## src/rtl/riscv_mem_arbiter.sv

```systemverilog
`default_nettype none
// ============================================================================
// riscv_mem_arbiter : fetch/data arbiter for one single-port unified memory.
// Optional RISCV_MEMARB_RR_EN selects round-robin instead of data priority.
// Revision: 1.0
// ============================================================================
module riscv_mem_arbiter #(
  parameter int WIDTH   = 64,
  parameter int MEM_LAT = 2
) (
  input  logic             i_riscv_memarb_clk,
  input  logic             i_riscv_memarb_rst,
  input  logic             i_riscv_memarb_if_req,
  input  logic [WIDTH-1:0] i_riscv_memarb_if_addr,
  output logic [31:0]      o_riscv_memarb_if_inst,
  output logic             o_riscv_memarb_if_valid,
  input  logic             i_riscv_memarb_dm_req,
  input  logic             i_riscv_memarb_dm_we,
  input  logic [1:0]       i_riscv_memarb_dm_size,
  input  logic [WIDTH-1:0] i_riscv_memarb_dm_addr,
  input  logic [WIDTH-1:0] i_riscv_memarb_dm_wdata,
  output logic [WIDTH-1:0] o_riscv_memarb_dm_rdata,
  output logic             o_riscv_memarb_dm_valid,
  output logic             o_riscv_memarb_stall_f,
  output logic             o_riscv_memarb_stall_m,
  output logic             o_riscv_memarb_mem_en,
  output logic             o_riscv_memarb_mem_we,
  output logic [1:0]       o_riscv_memarb_mem_size,
  output logic [WIDTH-1:0] o_riscv_memarb_mem_addr,
  output logic [WIDTH-1:0] o_riscv_memarb_mem_wdata,
  input  logic [WIDTH-1:0] i_riscv_memarb_mem_rdata
);

  typedef enum logic [1:0] {
    S_IDLE = 2'd0,
    S_WAIT = 2'd1,
    S_DONE = 2'd2
  } state_t;

  state_t           state;
  state_t           state_next;
  logic             issue;
  logic             grant_data;
  logic [3:0]       lat_cnt;
  logic             owner;
  logic             owner_store;
  logic             owner_word_hi;
  logic [WIDTH-1:0] addr_q;
  logic [WIDTH-1:0] wdata_q;
  logic [1:0]       size_q;
  logic [WIDTH-1:0] issue_addr;
  logic [WIDTH-1:0] issue_wdata;
  logic [1:0]       issue_size;
  logic [31:0]      if_inst_q;
  logic [WIDTH-1:0] dm_rdata_q;
  logic             if_valid_q;
  logic             dm_valid_q;
  logic             unused_addr_bits;

  // Instruction fetches are word aligned; the byte offset carries no information.
  assign unused_addr_bits = ^i_riscv_memarb_if_addr[1:0];

`ifdef RISCV_MEMARB_RR_EN
  logic rr_prio_data;

  always_comb begin
    grant_data = i_riscv_memarb_dm_req & (~i_riscv_memarb_if_req | rr_prio_data);
  end

  // Priority passes to whichever requester was not granted this time.
  always_ff @(posedge i_riscv_memarb_clk or negedge i_riscv_memarb_rst) begin
    if (!i_riscv_memarb_rst) begin
      rr_prio_data <= 1'b1;
    end else if (issue) begin
      rr_prio_data <= ~grant_data;
    end
  end
`else
  always_comb begin
    grant_data = i_riscv_memarb_dm_req;
  end
`endif

  always_ff @(posedge i_riscv_memarb_clk or negedge i_riscv_memarb_rst) begin
    if (!i_riscv_memarb_rst) begin
      state <= S_IDLE;
    end else begin
      state <= state_next;
    end
  end

  always_comb begin
    state_next = state;
    issue      = 1'b0;
    case (state)
      S_IDLE: begin
        if (i_riscv_memarb_if_req | i_riscv_memarb_dm_req) begin
          issue      = 1'b1;
          state_next = S_WAIT;
        end
      end
      S_WAIT: begin
        if (lat_cnt == 4'd0) begin
          state_next = S_DONE;
        end
      end
      S_DONE:  state_next = S_IDLE;
      default: state_next = S_IDLE;
    endcase
  end

  always_comb begin
    issue_addr  = grant_data ? i_riscv_memarb_dm_addr
                             : {i_riscv_memarb_if_addr[WIDTH-1:3], 3'b000};
    issue_size  = grant_data ? i_riscv_memarb_dm_size : 2'b11;
    issue_wdata = grant_data ? i_riscv_memarb_dm_wdata : wdata_q;
  end

  // The issue cycle drives the memory directly; afterwards the last values are held.
  always_ff @(posedge i_riscv_memarb_clk or negedge i_riscv_memarb_rst) begin
    if (!i_riscv_memarb_rst) begin
      lat_cnt       <= 4'd0;
      owner         <= 1'b0;
      owner_store   <= 1'b0;
      owner_word_hi <= 1'b0;
      addr_q        <= '0;
      wdata_q       <= '0;
      size_q        <= 2'b00;
      if_inst_q     <= 32'd0;
      dm_rdata_q    <= '0;
      if_valid_q    <= 1'b0;
      dm_valid_q    <= 1'b0;
    end else begin
      if_valid_q <= 1'b0;
      dm_valid_q <= 1'b0;
      if (issue) begin
        owner         <= grant_data;
        owner_store   <= grant_data & i_riscv_memarb_dm_we;
        owner_word_hi <= i_riscv_memarb_if_addr[2];
        lat_cnt       <= 4'(MEM_LAT - 1);
        addr_q        <= issue_addr;
        size_q        <= issue_size;
        wdata_q       <= issue_wdata;
      end else if (state == S_WAIT) begin
        if (lat_cnt == 4'd0) begin
          if (owner) begin
            dm_valid_q <= 1'b1;
            if (!owner_store) begin
              dm_rdata_q <= i_riscv_memarb_mem_rdata;
            end
          end else begin
            if_valid_q <= 1'b1;
            if_inst_q  <= owner_word_hi ? i_riscv_memarb_mem_rdata[63:32]
                                        : i_riscv_memarb_mem_rdata[31:0];
          end
        end else begin
          lat_cnt <= lat_cnt - 4'd1;
        end
      end
    end
  end

  assign o_riscv_memarb_mem_en    = issue;
  assign o_riscv_memarb_mem_we    = issue & grant_data & i_riscv_memarb_dm_we;
  assign o_riscv_memarb_mem_addr  = issue ? issue_addr : addr_q;
  assign o_riscv_memarb_mem_size  = issue ? issue_size : size_q;
  assign o_riscv_memarb_mem_wdata = issue ? issue_wdata : wdata_q;

  assign o_riscv_memarb_if_inst   = if_inst_q;
  assign o_riscv_memarb_if_valid  = if_valid_q;
  assign o_riscv_memarb_dm_rdata  = dm_rdata_q;
  assign o_riscv_memarb_dm_valid  = dm_valid_q;
  assign o_riscv_memarb_stall_f   = i_riscv_memarb_if_req & ~if_valid_q;
  assign o_riscv_memarb_stall_m   = i_riscv_memarb_dm_req & ~dm_valid_q;

endmodule
`default_nettype wire

```

## config.mk

```make
export PLATFORM = asap7
export DESIGN_NAME = riscv_mem_arbiter
export DESIGN_NICKNAME = d
export VERILOG_FILES = /design/src/rtl/riscv_mem_arbiter.sv
export SDC_FILE = /design/constraint.sdc
export NUM_CORES = 1
export LEC_CHECK = 0
export BUFFER_PORTS_ARGS = -buffer_cell BUFx2_ASAP7_75t_R
export CORE_MARGIN = 2
export CORE_UTILIZATION = 51
export CORNER = BC
export DETAILED_ROUTE_END_ITERATION = 16
export PLACE_DENSITY = 0.92
export SLEW_MARGIN = 20
export SYNTH_ARGS = -nofsm -noshare
export SYNTH_HDL_FRONTEND = slang
export SYNTH_SLANG_ARGS = --single-unit
```

## constraint.sdc

```tcl
# times in ps, capacitances in fF
create_clock -name i_riscv_memarb_clk -period 290 [get_ports i_riscv_memarb_clk]
set_clock_uncertainty 10 [all_clocks]
set_input_delay 29 -clock i_riscv_memarb_clk [delete_from_list [all_inputs] [get_ports i_riscv_memarb_clk]]
set_output_delay 29 -clock i_riscv_memarb_clk [all_outputs]
set_load 5 [all_outputs]
```

## asap7_excerpts/config.mk

```make
# Excerpt of asap7/config.mk
# A value set with ?= is a default, which the design's own settings replace.
export DONT_USE_CELLS          = *x1p*_ASAP7* *xp*_ASAP7*
export DONT_USE_CELLS          += SDF* ICG*
export IO_PLACER_H             ?= M4
export IO_PLACER_V             ?= M5
export MIN_ROUTING_LAYER       ?= M2
export MIN_CLK_ROUTING_LAYER   ?= M4
export MAX_ROUTING_LAYER       ?= M7
```

## asap7_excerpts/tech.lef

```lef
# Excerpt of asap7/lef/asap7_tech_1x_201209.lef
LAYER M2
  TYPE ROUTING ;
  DIRECTION HORIZONTAL ;
  WIDTH 0.018 ;
  PITCH 0.045 0.036 ;
END M2
LAYER M3
  TYPE ROUTING ;
  DIRECTION VERTICAL ;
  PITCH 0.036 ;
  WIDTH 0.018 ;
END M3
LAYER M4
  TYPE ROUTING ;
  DIRECTION HORIZONTAL ;
  PITCH 0.048 ;
  WIDTH 0.024 ;
END M4
LAYER M5
  TYPE ROUTING ;
  DIRECTION VERTICAL ;
  PITCH 0.048 ;
  WIDTH 0.024 ;
END M5
LAYER M6
  TYPE ROUTING ;
  DIRECTION HORIZONTAL ;
  PITCH 0.064 ;
  WIDTH 0.032 ;
END M6
LAYER M7
  TYPE ROUTING ;
  DIRECTION VERTICAL ;
  PITCH 0.064 ;
  WIDTH 0.032 ;
  TYPE ROUTING ;
  DIRECTION VERTICAL ;
END M7
# Excerpt of asap7/lef/asap7sc7p5t_28_R_1x_220121a.lef
SITE asap7sc7p5t
  CLASS CORE ;
  SIZE 0.054 BY 0.270 ;
END asap7sc7p5t
```

## asap7_excerpts/setRC.tcl

```tcl
# Excerpt of asap7/setRC.tcl
# Resistance in kohm and capacitance in fF, per um of wire. Final timing uses extracted values instead.
set_layer_rc -layer M2 -resistance 4.62311E-02 -capacitance 1.84542E-01
set_layer_rc -layer M3 -resistance 3.63251E-02 -capacitance 1.53955E-01
set_layer_rc -layer M4 -resistance 2.03083E-02 -capacitance 1.89434E-01
set_layer_rc -layer M5 -resistance 1.93005E-02 -capacitance 1.71593E-01
set_layer_rc -layer M6 -resistance 1.18619E-02 -capacitance 1.76146E-01
set_layer_rc -layer M7 -resistance 1.25311E-02 -capacitance 1.47030E-01
set_wire_rc -signal -resistance 3.23151E-02 -capacitance 1.73323E-01
set_wire_rc -clock -resistance 5.13971E-02 -capacitance 1.44549E-01
```

## asap7_excerpts/cells.lib

```liberty
/* Excerpt of the cell library that the flow read, with its values unchanged. Cells: for some kinds
   of gate, the type with the most instances after synthesis (run 1). It also covers part of the
   worst setup path after synthesis (run 1). Some of that path's arcs have their delay table, in
   full. Of an arc's conditions, only those that set its delay on the path are kept. Further tables
   are examples, with their first few index points only. All files have the units and conditions of
   the first. Other cells, attributes and tables are omitted. */
/* asap7/lib/NLDM/asap7sc7p5t_AO_RVT_FF_nldm_211120.lib.gz */
library (asap7sc7p5t_AO_RVT_FF_nldm_211120) {
  delay_model : table_lookup;
  capacitive_load_unit (1,ff);
  leakage_power_unit : "1pW";
  time_unit : "1ps";
  voltage_unit : "1V";
  nom_temperature : 0;
  nom_voltage : 0.77;
  operating_conditions (PVT_0P77V_0C) {
    process : 1;
    temperature : 0;
    voltage : 0.77;
  }
  lu_table_template (delay_template_7x7_x1) {
    variable_1 : input_net_transition;
    variable_2 : total_output_net_capacitance;
  }
  cell (AOI21x1_ASAP7_75t_R) {
    area : 0.11664;
    pin (Y) {
      direction : output;
      function : "(!A1 * !B) + (!A2 * !B)";
      timing () {
        related_pin : "B";
        timing_sense : negative_unate;
        timing_type : combinational;
        when : "(A1 * !A2)";
        cell_rise (delay_template_7x7_x1) {
          index_1 ("5, 10, 20, 40, 80, 160, 320");
          index_2 ("0.36, 0.72, 1.44, 2.88, 5.76, 11.52, 23.04");
          values ( \
            "6.58224, 7.57425, 9.47029, 13.229, 20.5693, 35.1955, 64.3612", \
            "8.05003, 9.04459, 10.9626, 14.6989, 22.0752, 36.696, 65.8836", \
            "10.1169, 11.4443, 13.8547, 17.8818, 25.2913, 39.8242, 68.9943", \
            "12.9424, 14.6526, 17.8209, 23.0963, 31.6689, 46.3363, 75.462", \
            "16.785, 19.029, 23.0274, 29.9133, 41.2563, 59.0409, 88.1461", \
            "22.3696, 25.2988, 30.3598, 39.3327, 54.1722, 77.5126, 113.554", \
            "30.5717, 34.2711, 40.972, 52.4448, 71.599, 102.22, 149.492" \
          );
        }
      }
    }
    pin (A1) {
      direction : input;
      capacitance : 1.23979;
    }
    pin (A2) {
      direction : input;
      capacitance : 1.08977;
    }
    pin (B) {
      direction : input;
      capacitance : 1.24162;
    }
  }
}
/* asap7/lib/NLDM/asap7sc7p5t_INVBUF_RVT_FF_nldm_220122.lib.gz */
library (asap7sc7p5t_INVBUF_RVT_FF_nldm_211120) {
  lu_table_template (delay_template_7x7_x1) {
    variable_1 : input_net_transition;
    variable_2 : total_output_net_capacitance;
  }
  cell (BUFx2_ASAP7_75t_R) {
    area : 0.0729;
    leakage_power () {
      value : 86.9786;
    }
    pin (Y) {
      direction : output;
      function : "A";
    }
    pin (A) {
      direction : input;
      capacitance : 0.577042;
    }
  }
  cell (INVx1_ASAP7_75t_R) {
    area : 0.04374;
    leakage_power () {
      value : 32.6162;
    }
    pin (Y) {
      direction : output;
      function : "!A";
    }
    pin (A) {
      direction : input;
      capacitance : 0.683716;
    }
  }
  cell (INVx2_ASAP7_75t_R) {
    area : 0.05832;
    pin (Y) {
      direction : output;
      function : "!A";
      timing () {
        related_pin : "A";
        timing_sense : negative_unate;
        timing_type : combinational;
        cell_fall (delay_template_7x7_x1) {
          index_1 ("5, 10, 20, 40, 80, 160, 320");
          index_2 ("1.44, 2.88, 5.76, 11.52, 23.04, 46.08, 92.16");
          values ( \
            "4.47426, 6.20442, 9.5891, 16.3103, 29.6125, 56.3383, 109.688", \
            "5.5889, 7.70026, 11.1566, 17.8942, 31.1912, 57.9566, 111.218", \
            "7.02784, 9.84565, 14.151, 21.0103, 34.3626, 60.9401, 114.352", \
            "8.81972, 12.6278, 18.3764, 26.9845, 40.8532, 67.3162, 120.692", \
            "10.8972, 15.9492, 23.5895, 35.3561, 52.8341, 80.2448, 133.61", \
            "13.0908, 19.7824, 30.0078, 45.5245, 69.041, 104.484, 160.105", \
            "14.6247, 23.7224, 37.5652, 58.4144, 90.0868, 136.842, 207.862" \
          );
        }
      }
    }
    pin (A) {
      direction : input;
      capacitance : 1.32045;
    }
  }
}
/* asap7/lib/NLDM/asap7sc7p5t_OA_RVT_FF_nldm_211120.lib.gz */
library (asap7sc7p5t_OA_RVT_FF_nldm_211120) {
  lu_table_template (delay_template_7x7_x1) {
    variable_1 : input_net_transition;
    variable_2 : total_output_net_capacitance;
  }
  cell (OA21x2_ASAP7_75t_R) {
    area : 0.10206;
    leakage_power () {
      value : 118.393;
    }
    pin (Y) {
      direction : output;
      function : "(A1 * B) + (A2 * B)";
    }
    pin (A1) {
      direction : input;
      capacitance : 0.618357;
    }
    pin (A2) {
      direction : input;
      capacitance : 0.64849;
    }
    pin (B) {
      direction : input;
      capacitance : 0.636321;
    }
  }
  cell (OAI21x1_ASAP7_75t_R) {
    area : 0.11664;
    pin (Y) {
      direction : output;
      function : "(!A1 * !A2) + (!B)";
      timing () {
        related_pin : "B";
        timing_sense : negative_unate;
        timing_type : combinational;
        when : "(!A1 * A2)";
        cell_rise (delay_template_7x7_x1) {
          index_1 ("5, 10, 20, 40, 80, 160, 320");
          index_2 ("0.72, 1.44, 2.88, 5.76, 11.52, 23.04, 46.08");
          values ( \
            "4.5153, 5.54415, 7.57303, 11.4357, 19.1459, 34.3898, 64.7947", \
            "5.77036, 7.0775, 9.24196, 13.1404, 20.8487, 36.113, 66.6582", \
            "7.50921, 9.28714, 12.1151, 16.6274, 24.3531, 39.5391, 69.91", \
            "9.86958, 12.2873, 16.1448, 22.1334, 31.2917, 46.626, 77.0045", \
            "13.2078, 16.3835, 21.5228, 29.6533, 41.9807, 60.5372, 91.1939", \
            "17.9193, 22.0923, 29.0096, 39.9201, 56.6237, 81.5074, 118.539", \
            "24.5461, 30.0234, 39.1347, 53.7712, 76.0547, 110.118, 159.793" \
          );
        }
      }
    }
    pin (A1) {
      direction : input;
      capacitance : 1.23921;
    }
    pin (A2) {
      direction : input;
      capacitance : 1.07892;
    }
    pin (B) {
      direction : input;
      capacitance : 1.37889;
    }
  }
}
/* asap7/lib/NLDM/asap7sc7p5t_SIMPLE_RVT_FF_nldm_211120.lib.gz */
library (asap7sc7p5t_SIMPLE_RVT_FF_nldm_250407) {
  cell (NAND2x1_ASAP7_75t_R) {
    area : 0.08748;
    cell_leakage_power : 73.0228;
    leakage_power () {
      value : 73.0228;
    }
    pin (Y) {
      direction : output;
      function : "(!A) + (!B)";
    }
    pin (A) {
      direction : input;
      capacitance : 1.07898;
    }
    pin (B) {
      direction : input;
      capacitance : 1.08055;
    }
  }
}
/* asap7/lib/NLDM/asap7sc7p5t_SEQ_RVT_FF_nldm_220123.lib */
library (asap7sc7p5t_SEQ_RVT_FF_nldm_220123) {
  power_lut_template (passive_power_template_7x1) {
    variable_1 : input_transition_time;
  }
  cell (DFFASRHQNx1_ASAP7_75t_R) {
    area : 0.37908;
    leakage_power () {
      value : 190.671;
    }
    pin (QN) {
      direction : output;
      function : "IQN";
    }
    pin (CLK) {
      direction : input;
      capacitance : 0.503152;
      internal_power () {
        when : "(!D * !RESETN * !SETN * !QN)";
        rise_power (passive_power_template_7x1) {
          index_1 ("5, 10");
          values ( \
            "0.3345, 0.32966" \
          );
        }
      }
    }
    pin (D) {
      direction : input;
      capacitance : 0.623429;
    }
    pin (RESETN) {
      direction : input;
      capacitance : 0.802909;
    }
    pin (SETN) {
      direction : input;
      capacitance : 1.16446;
    }
    ff (IQN,IQNN) {
      clear : "!SETN";
      clocked_on : "CLK";
      next_state : "!D";
      preset : "!RESETN";
    }
  }
}
```

Cells and area after synthesis (run 1), for the excerpt's cell types --
Cells by type:
- DFFASRHQNx1 | number 237, total area 89.842 um^2
- INVx1 | number 171, total area 7.480 um^2
- NAND2x1 | number 157, total area 13.734 um^2
- OA21x2 | number 94, total area 9.594 um^2
- BUFx2 | number 67, total area 4.884 um^2
- AOI21x1 | number 61, total area 7.115 um^2
- OAI21x1 | number 2, total area 0.233 um^2
- INVx2 | number 1, total area 0.058 um^2
- other types (19) | number 298, total area 29.408 um^2
- all cells | number 1088, total area 162.348 um^2

Slew, load and delay along the worst setup path after synthesis (run 1) --
OpenSTA, ideal clock, no wires.
Start of the path: path type register to output, launch clock arrival 0.0 ps
Arc by arc:
- DFFASRHQNx1 | timing arc CLK->QN, edges rise->fall, input transition 0.0 ps, load capacitance 5.01 fF, cell delay 52.4 ps
- AND2x2 | timing arc A->Y, edges fall->fall, input transition 36.9 ps, load capacitance 4.63 fF, cell delay 29.0 ps
- OAI21x1 | timing arc B->Y, edges fall->rise, input transition 15.6 ps, load capacitance 4.78 fF, cell delay 13.6 ps
- INVx2 | timing arc A->Y, edges rise->fall, input transition 32.8 ps, load capacitance 2.42 fF, cell delay 10.5 ps
- BUFx3 | timing arc A->Y, edges fall->fall, input transition 13.0 ps, load capacitance 5.44 fF, cell delay 18.7 ps
- BUFx4f | timing arc A->Y, edges fall->fall, input transition 12.3 ps, load capacitance 10.44 fF, cell delay 20.5 ps
- OA211x2 | timing arc B->Y, edges fall->fall, input transition 16.3 ps, load capacitance 1.24 fF, cell delay 28.7 ps
- AOI21x1 | timing arc B->Y, edges fall->rise, input transition 10.8 ps, load capacitance 5.62 fF, cell delay 22.0 ps
At the end point: arrival 195.4 ps, data required time 251.0 ps, slack 55.6 ps

==> results of run 1 <==
==> cells in the final DEF (no fill, tap or decap), types with 4 or more instances in the layout <==
master,synthesis,final
BUFx2,67,1232
DFFASRHQNx1,237,237
TIEHIx1,1,237
INVx1,171,171
NAND2x1,157,145
BUFx3,1,114
OA21x2,94,94
AND3x1,66,65
OA211x2,61,61
AOI21x1,61,61
BUFx6f,6,60
AO21x1,58,58
AO21x2,47,47
AND2x2,38,37
BUFx8,0,31
BUFx12f,0,14
NAND2x2,1,13
BUFx4f,1,8
NOR2x1,5,5
AO32x1,4,4
BUFx4,0,4
==> how the worst min path moves through the flow <==
stage                                      start                           to  slack (ps)  cells after the start
finish                i_riscv_memarb_dm_addr[11]                   addr_q[11]           2                      6
global route        i_riscv_memarb_mem_rdata[40]    o_riscv_memarb_if_inst[8]           2                      5
CTS                 i_riscv_memarb_mem_rdata[35]  o_riscv_memarb_dm_rdata[35]         -31                      3
detailed placement                    addr_q[29]                   addr_q[29]          27                      1
global placement                      addr_q[56]                   addr_q[56]          27                      1
floorplan                     i_riscv_memarb_rst                    addr_q[0]           2                      0
==> cell type report <==
cell class / count / area (um^2)
timing repair buffer: 1422 / 113.1
tie: 237 / 10.37
multi-input combinational: 603 / 59.75
tap: 130 / 3.791
fill: 672 / 20.73
inverter: 172 / 7.552
clock buffer: 44 / 6.678
sequential: 237 / 89.84
==> metrics by stage <==
step,setup TNS [ps],setup slack (ps),instances
floorplan,0,55.60,1324
finish,-1275,-20.92,2845
global route,-1964,-24.26,2845
CTS,-344.6,-6.466,2337
detailed placement,0,37.00,1896
global placement,0,39.72,1896
==> flip-flops by register name, indices dropped and copies added (netlist names) <==
name                     cells
o_riscv_memarb_if_valid      1
size_q                       2
state                        2
lat_cnt                      4
o_riscv_memarb_dm_valid      1
o_riscv_memarb_dm_rdata     64
wdata_q                     64
owner                        1
owner_word_hi                1
owner_store                  1
addr_q                      64
o_riscv_memarb_if_inst      32
==> cells by family (layout without fill, tap and decap cells) <==
logic type | after synthesis | count (layout)
and+or+nand+nor | 273 | 273
AOI/OAI and AO/OA | 330 | 330
buffers and inverters | 247 | 1638
DFF | 237 | 237
other | 1 | 237
==> power groups by stage <==
stage               clock network, mW  registers (mW)  logic [mW]
floorplan                           0            2.42        3.19
global placement                    0            2.44        4.27
detailed placement                  0            2.45        4.31
CTS                              1.01            2.42        4.86
global route                     1.06            2.53        6.29
finish                           1.05            2.52        6.24
==> metal layers <==
| layer | GRT usage | routed length, um |
|---|---|---|
| M4 | 0.09353 | 2003 |
| M3 | 0.3147 | 4372 |
| M6 | 0 | 23 |
| M7 | 0 | 15 |
| M2 | 0.2850 | 2010 |
| M5 | 0.05654 | 917 |
==> timing repair <==
item                       CTS  global route
gates cloned                 3            16
gates resized for setup     77           204
hold endpoints to repair   283           166
pin swaps                    2            16
setup endpoints to repair  126           122
hold buffers               391           461
setup buffers                3            32
==> tightest hold or removal path, delay by kind of cell <==
kind / cells / cell delay [ps]
buf+inv: 3 / 38
simple gates: 1 / 7
compound gates: 2 / 25
==> metrics.txt, run 1 <==
outcome=finished with violations; failing checks=negative setup slack; R2R depth=8; R2R Path End=o_riscv_memarb_dm_rdata[27]; Area after DPL=209.3 um^2; Static Leak=160.7 nW; area share of xor/xnor cells in the synthesized design=0; most instantiated cells after synthesis=DFFASRHQNx1, INVx1, NAND2x1, OA21x2, BUFx2; # DRC=0; Crit path depth=8; largest family of logic cells by synthesized area=compound AO/OA/AOI/OAI gates; Final Hold Vio Count=0; Final setup viols=124; drt pass-1 iters=4; Final Cycle Share=1.072; shortest period the worst path allows=just over 300 ps; maximum buffer depth of the clock tree=3; DIE AREA=477.0 um^2; cell with the most instances after synthesis=DFFASRHQNx1; area fraction in compound gates after synthesis=0.2147; CTS Buf Count=27; sequential-to-total area share from yosys stat=0.5534; Port Buf Inserts=492; first-pass GRT wire length=9195 um; Critical Path End=o_riscv_memarb_mem_addr[34]; grt total ovfl=0; CTS tree=built; Slew Viols, Final=0; wirelength, routed=about 9300 um; Slowest cell on crit path=DFFASRHQNx1; Die X=approximately 22 um; Avg WL per Cell=3.283 um; crit-path max cell delay=between 40 and 50 ps; most area-consuming cells after synthesis=DFFASRHQNx1, NAND2x1, OA21x2; CP Data Arrival Time=between 200 and 300 ps; ys async rst share=1.000; crit path from=state[0]; Crit Path Max Fanout=16; CP Launch Type=flop; Mapped Area=162.3 um^2; clock sinks=237; reg2reg setup slack=25 ps; Row Count=65; hold crit path type=input pin to flop; adder-cell share of the synthesized area=0; total power=9.811 mW; data required time at the worst endpoint=251 ps; Logic pwr share=0.636; CP delay by family, top=buffers and inverters; number of global-route vias before repair=15.02k; Core Area=311.8 um^2; worst skew pair latency=75 ps; vias=around 21k; largest net degree at the start of global routing=70; Worst Setup Path Type=flop to output pin; Int Pwr=approximately 5.6 mW; worst hold slack=2.354 ps; MaxCap Viol Count=0; Worst setup EP type=output pin; post-synth top area share=0.5534; switching share of power=0.4331; crit-path cells=AND2x4 > OAI21x1 > INVx3 > BUFx3 > BUFx12f > OA211x2 > AOI21x1 > BUFx3; vias per cell=between 7 and 8; Most common cell on crit path=BUFx3; Antenna Cells=0; post-synthesis cell type count=27; part of the power in registers=0.257; share of cells above drive strength 1=0.6346; Layout Area Growth over Synthesis=79.28%; net switching power=about 4.2 mW; final-stage net count=slightly below 3k; P per Cell Area=33,710 mW/mm^2; Reg-to-Reg Start=state[0]; worst-margin pin slew=194.2 ps; first-iteration detailed-routing DRC count=637; chip height=about 22 um; Mapped Cells=roughly 1.1k; relative slew slack=0.3930; Syn Area/Cell=0.1492 um^2; post-layout utilization of the core=0.9335; post-DP HPWL=3792 um; Final Cell Area=291.1 um^2; Max H-tree Level=1; Final WS setup=-20.92 ps; Clk pwr share=0.107; Max Freq=around 3200 MHz; I/O pin count=between 400 and 500; Routed Antenna Nets=0; Root Driver=BUFx4; YS warnings=1; register clock-pin slew on the reported worst setup and hold paths=13 ps; Buf/Inv on CP=4; top_reg_cell synth=DFFASRHQNx1; simple-gate share of the synthesized area=0.1485; Final Wtd Congestion=0.6290; worst vdd ir=9.511 mV; Synth area leader=DFFASRHQNx1; initial core utilization=0.5207; post-synthesis register bit count=237; RSZ-0062 raised after global routing=yes; Total GRT Usage=0.1526
No activity file was read; power rests on OpenSTA's default activity.
==> run 2, diff against run 1 <==
--- a/config.mk
+++ b/config.mk
@@ -10,6 +10,7 @@
 export CORE_UTILIZATION = 51
 export CORNER = BC
 export DETAILED_ROUTE_END_ITERATION = 16
+export HOLD_SLACK_MARGIN = 3.0
 export PLACE_DENSITY = 0.92
 export SLEW_MARGIN = 20
 export SYNTH_ARGS = -nofsm -noshare
==> run 2 against run 1 <==
  * The flow finishes with violations (negative hold slack, negative setup slack)
  * Largest power group unchanged
  * Flip-flop and latch count is the same
  * Critical path type unchanged
  * Cell area down 2.0%
  * First-iteration DRC count increased by 8.6%
  * Sequential share of layout area grew 0.63 points
==> metrics.txt, run 2 (synthesized netlist as in run 1, its figures left out) <==
outcome=finished with violations; Max H-tree Level=1; worst vdd ir=10.22 mV; maximum buffer depth of the clock tree=3; final std cells w/o fill=around 2.8k; Core Area=311.8 um^2; chip height=21.84 um; Row Count=65; relative slew slack=0.3513; crit-path max cell delay=between 40 and 50 ps; worst-margin pin slew=207.6 ps; RSZ-0062 raised after global routing=yes; Reg-to-Reg Start=state[0]; largest net degree at the start of global routing=70; Port Buf Inserts=492; Die X=21.84 um; worst skew pair latency=74 ps; crit-path cells=AND2x4 > OAI21x1 > INVx3 > BUFx3 > BUFx12f > OA211x2 > AOI21x1 > BUFx3; first-iteration detailed-routing DRC count=~700; CP Data Arrival Time=between 200 and 300 ps; clock sinks=about 240; R2R depth=9; crit path from=state[0]; Static Leak=151.8 nW; Max Freq=3168 MHz; Antenna Cells=0; vias=21.08k; initial core utilization=0.5207; Most common cell on crit path=BUFx3; Slowest cell on crit path=DFFASRHQNx1; reg2reg setup slack=between 20 and 30 ps; Final WS setup=-25.67 ps; grt total ovfl=0; Multi-input gate area=59.22 um^2; I/O pin count=495; Slew Viols, Final=0; Crit Path Max Fanout=16; Critical Path End=o_riscv_memarb_mem_addr[55]; R2R Path End=o_riscv_memarb_dm_rdata[57]; P per Cell Area=between 30,000 and 40,000 mW/mm^2; most frequent cells in the layout=BUFx2, DFFASRHQNx1, TIEHIx1, INVx1, NAND2x1; # DRC=0; worst hold slack=-13.07 ps; Hold Crit Depth=5; Placed Cells=1,896; CP Launch Type=flop; Avg WL per Cell=3.194 um; Filler Cells Inserted=745; total power=9.490 mW; Buf/Inv on CP=4; Root Driver=BUFx4; shortest period the worst path allows=315.7 ps; drt pass-1 iters=4; MaxCap Viol Count=0; first-pass GRT wire length=9321 um; Total GRT Usage=0.1551; HP Start=i_riscv_memarb_dm_addr[37]; Routed Antenna Nets=0; data required time at the worst endpoint=roughly 250 ps; share of cells above drive strength 1=0.6295; DIE AREA=477.0 um^2; number of global-route vias before repair=15.22k; final-stage net count=2,950; post-DP HPWL=3792 um; CTS tree=built; Crit path depth=8; CTS Buf Count=27; register clock-pin slew on the reported worst setup and hold paths=between 10 and 15 ps; commonest non-fill, non-tap cell in the layout=BUFx2; failing checks=negative hold slack, negative setup slack; Final Cycle Share=1.089; hold crit path type=input pin to flop; wirelength, routed=9044 um; Worst Setup Path Type=flop to output pin; Layout Area Growth over Synthesis=75.67%; Final setup viols=100; vias per cell=7.443; register area=89.84 um^2; CP delay by family, top=buffers and inverters; Final Wtd Congestion=0.6290; Final Hold Vio Count=12; Worst setup EP type=output pin
==> run 2: cell count changes in the layout (fill, tap and decap cells not counted) <==
cell / change
BUFx10: +1
BUFx6f: -44
BUFx2: +28
BUFx8: -1
NAND2x2: -9
BUFx12f: -7
NAND2x1: +9
BUFx4f: -1
BUFx3: +11
==> run 2: worst reg2reg max path: cells and delay by family, from the launching register on <==
kind,cells,stage delay [ps]
AOI/OAI and AO/OA,1,11
DFF,1,46
buffers and inverters,6,105
and+or+nand+nor,2,75
==> run 2: worst min path at each step <==
stage               slack, ps                     endpoint
floorplan                   2                    addr_q[0]
global placement           27                   addr_q[56]
detailed placement         27                   addr_q[29]
CTS                       -32  o_riscv_memarb_dm_rdata[48]
global route              -14                   addr_q[37]
finish                    -13                   addr_q[37]
==> run 2: timing repair <==
| action | CTS | global route |
|---|---|---|
| endpoints found under the setup margin | 126 | 122 |
| endpoints found under the hold margin | 285 | 177 |
| gates cloned | 3 | 6 |
| hold buffers | 390 | 473 |
| gates resized for setup | 77 | 73 |
| setup buffers | 3 | 17 |
| pin swaps | 2 | 11 |
==> run 2: layout make-up <==
cell class	instances	area share
well taps	130	0.01329
multi-input cells	603	0.2077
inverters	172	0.02648
clock buffers	44	0.02341
flip-flops and latches	237	0.3150
repair buffers	1409	0.3778
tie cells	237	0.03635
==> run 2: where the power goes <==
group	switching (mW)	internal [mW]	total (mW)
registers	0.389	2.13	2.52
clock network	0.465	0.577	1.04
logic	3.29	2.64	5.93
==> run 2: per-layer routing <==
| metal | vias up | track usage | part of all wire | wire, um |
|---|---|---|---|---|
| M6 | 18 | 0 | 0.0025 | 23 |
| M3 | 3559 | 0.3230 | 0.47 | 4210 |
| M4 | 720 | 0.09651 | 0.21 | 1936 |
| M5 | 36 | 0.06137 | 0.098 | 884 |
| M1 | 6469 | - | - | - |
| M2 | 10280 | 0.2797 | 0.22 | 1949 |
| M7 | - | 0.001528 | 0.0044 | 40 |
==> run 2: metrics by stage <==
stage	setup WS, ps	util	area (um^2)	hold WS (ps)	TNS (ps)
floorplan	55.60	-	172.7	2.097	0
finish	-25.67	0.9147	285.2	-13.07	-1268
global route	-26.22	0.9147	285.2	-14.37	-1742
detailed placement	37.00	0.6714	209.3	27.24	0
global placement	39.72	0.6714	209.3	27.12	0
CTS	-6.466	0.7908	246.6	-31.55	-344.6
==> run 3, diff against run 2 <==
--- a/config.mk
+++ b/config.mk
@@ -6,7 +6,6 @@
 export NUM_CORES = 1
 export LEC_CHECK = 0
 export BUFFER_PORTS_ARGS = -buffer_cell BUFx2_ASAP7_75t_R
-export CORE_MARGIN = 2
 export CORE_UTILIZATION = 51
 export CORNER = BC
 export DETAILED_ROUTE_END_ITERATION = 16
==> run 3 against run 2 <==
  * The run still ends with negative hold slack, negative setup slack unresolved
  * Largest power group unchanged
  * Cell area is 2.9% higher
  * Critical path depth stayed put
  * Clock power is 18% higher
  * Die area is 17% lower
  * Non-clock buffer count is 41 higher
  * Highest routed layer unchanged
  * Fmax hardly changed
  * Register-to-register slack worse by 24 ps
  * Sequential share of layout area is 0.89 points lower
  * Power is 6.2% higher
  * Hold slack worse by 0.96 ps
  * Largest cell class unchanged
==> metrics.txt, run 3 (synthesized netlist as in run 1, its figures left out) <==
Slew Viols, Final=0; first-pass GRT wire length=8827 um; Final Wtd Congestion=~0.63; outcome=finished with violations; relative slew slack=0.4699; largest net degree at the start of global routing=between 60 and 70; Hold Crit Depth=5; Clk pwr share=0.122; Avg WL per Cell=3.139 um; Final WS setup=-25.61 ps; worst-margin pin slew=169.6 ps; Row Count=65; Crit Path Max Fanout=6; total power=10.08 mW; grt total ovfl=0; Final Cycle Share=1.088; share of cells above drive strength 1=0.6417; Routed Antenna Nets=0; crit-path max cell delay=46 ps; Max H-tree Level=1; first-iteration detailed-routing DRC count=667; R2R Path End=o_riscv_memarb_dm_rdata[19]; Logic pwr share=0.625; hold crit path type=input pin to flop; Die X=19.84 um; Root Driver=BUFx4; # DRC=0; final-stage net count=around 3k; Filler Cells Inserted=659; chip height=19.84 um; RSZ-0062 raised after global routing=yes; crit-path cells=AND2x4 > OAI21x1 > INVx4 > BUFx6f > BUFx3 > OA211x2 > AOI21x1 > BUFx3; HP Start=i_riscv_memarb_dm_addr[49]; CP Launch Type=flop; maximum buffer depth of the clock tree=3; Max Freq=3168 MHz; Final Hold Vio Count=23; Slowest cell on crit path=DFFASRHQNx1; Port Buf Inserts=492; Antenna Cells=0; Hold Path End=addr_q[49]; Placed Cells=1,901; initial core utilization=0.5207; number of global-route vias before repair=roughly 16k; Core Area=311.8 um^2; DIE AREA=393.7 um^2; Worst Setup Path Type=flop to output pin; register clock-pin slew on the reported worst setup and hold paths=between 10 and 15 ps; post-DP HPWL=3316 um; Layout Area Growth over Synthesis=80.78%; Int Pwr=5.746 mW; MaxCap Viol Count=0; Static Leak=between 150 and 200 nW; clock sinks=237; worst vdd ir=between 10 and 15 mV; worst hold slack=-14.03 ps; worst skew pair latency=77 ps; drt pass-1 iters=4; final std cells w/o fill=2,882; net switching power=4.336 mW; CTS tree=built; failing checks=negative hold slack, negative setup slack; reg2reg setup slack=3 ps; CP Data Arrival Time=277 ps; CTS Buf Count=27; Final setup viols=about 120; most frequent cells in the layout=BUFx2, DFFASRHQNx1, TIEHIx1, INVx1, NAND2x1; vias per cell=between 7 and 8; P per Cell Area=34,350 mW/mm^2; commonest non-fill, non-tap cell in the layout=BUFx2; shortest period the worst path allows=approximately 320 ps; Reg-to-Reg Start=lat_cnt[0]; Place WS=34.96 ps; Worst setup EP type=output pin; wirelength, routed=roughly 9000 um; Total GRT Usage=0.1801; data required time at the worst endpoint=251 ps; I/O pin count=495; part of the power in registers=0.253; vias=21.60k; switching share of power=0.4301; Most common cell on crit path=BUFx3; R2R depth=7
## run 3: cell types whose count changed in the layout (fill, tap and decap cells not counted), moves of 2 or more
| cell | before | now |
|---|---|---|
| BUFx12f | 7 | 9 |
| BUFx8 | 30 | 36 |
| INVx4 | 0 | 2 |
| BUFx6f | 16 | 41 |
| NAND2x1 | 154 | 139 |
| BUFx12 | 2 | 7 |
| INVx3 | 1 | 3 |
| NAND2x2 | 4 | 20 |
| BUFx2 | 1260 | 1273 |
| BUFx3 | 125 | 122 |
| BUFx4f | 7 | 4 |
## run 3: power groups by stage
stage               logic, mW  registers [mW]  clock network [mW]
floorplan                3.19            2.42                   0
global placement         4.24            2.44                   0
detailed placement       4.28            2.45                   0
CTS                      5.01            2.43                1.17
global route             6.34            2.55                1.24
finish                   6.30            2.55                1.23
## run 3: critical path, delay by kind of cell (launching register included)
| kind | cells | cell delay [ps] |
|---|---|---|
| flops | 1 | 46 |
| buf+inv | 4 | 68 |
| simple gates | 1 | 22 |
| compound gates | 3 | 56 |
## run 3: worst max path at each step
stage / startpoint / endpoint / slack (ps) / cells past startpoint
after global routing: state[1] / o_riscv_memarb_mem_addr[34] / -30 / 8
after global placement: state[0] / o_riscv_memarb_mem_addr[30] / 39 / 7
after detailed placement: state[0] / o_riscv_memarb_mem_addr[30] / 35 / 7
after floorplan: state[1] / o_riscv_memarb_mem_addr[58] / 56 / 7
after CTS: state[0] / o_riscv_memarb_mem_addr[30] / -11 / 7
final: state[1] / o_riscv_memarb_mem_addr[34] / -26 / 8
## run 3: area by class of cell
class / instances / area (um^2) / area share
timing repair buffer: 1450 / 113.2 / 0.3855
multi-input combinational: 604 / 60.35 / 0.2056
timing repair inverter: 2 / 0.2041 / 0.0006955
tie: 237 / 10.37 / 0.03532
sequential: 237 / 89.84 / 0.3061
tap: 130 / 3.791 / 0.01292
clock buffer: 47 / 8.004 / 0.02727
clock inverter: 3 / 0.2187 / 0.0007452
inverter: 172 / 7.567 / 0.02578
## run 3: stage by stage
| step | util | TNS, ps | area (um^2) | hold WS [ps] |
|---|---|---|---|---|
| 6_report | 0.9413 | -1429 | 293.5 | -14.03 |
| 3_3_place_gp | 0.6726 | 0 | 209.7 | 27.17 |
| 3_5_place_dp | 0.6726 | 0 | 209.7 | 27.23 |
| 5_1_grt | 0.9413 | -1927 | 293.5 | -16.45 |
| 2_1_floorplan | - | 0 | 172.7 | 2.097 |
| 4_1_cts | 0.8025 | -381.6 | 250.2 | -33.56 |
## run 3: layer usage
layer,up-vias,wire length [um],track usage
M1,6564,-,-
M2,10510,1909,0.3407
M3,3739,4359,0.3847
M4,767,1898,0.09200
M5,14,859,0.06504
M6,4,8,0.0001617
M7,-,12,0.001587
## run 3: repair_timing
| action | 4_1_cts | 5_1_grt |
|---|---|---|
| hold endpoints to repair | 326 | 181 |
| pin swaps | 2 | 6 |
| setup buffers | 8 | 27 |
| gates resized for setup | 84 | 147 |
| cloned | 5 | 15 |
| endpoints found under the setup margin | 129 | 124 |
| hold buffers | 397 | 482 |
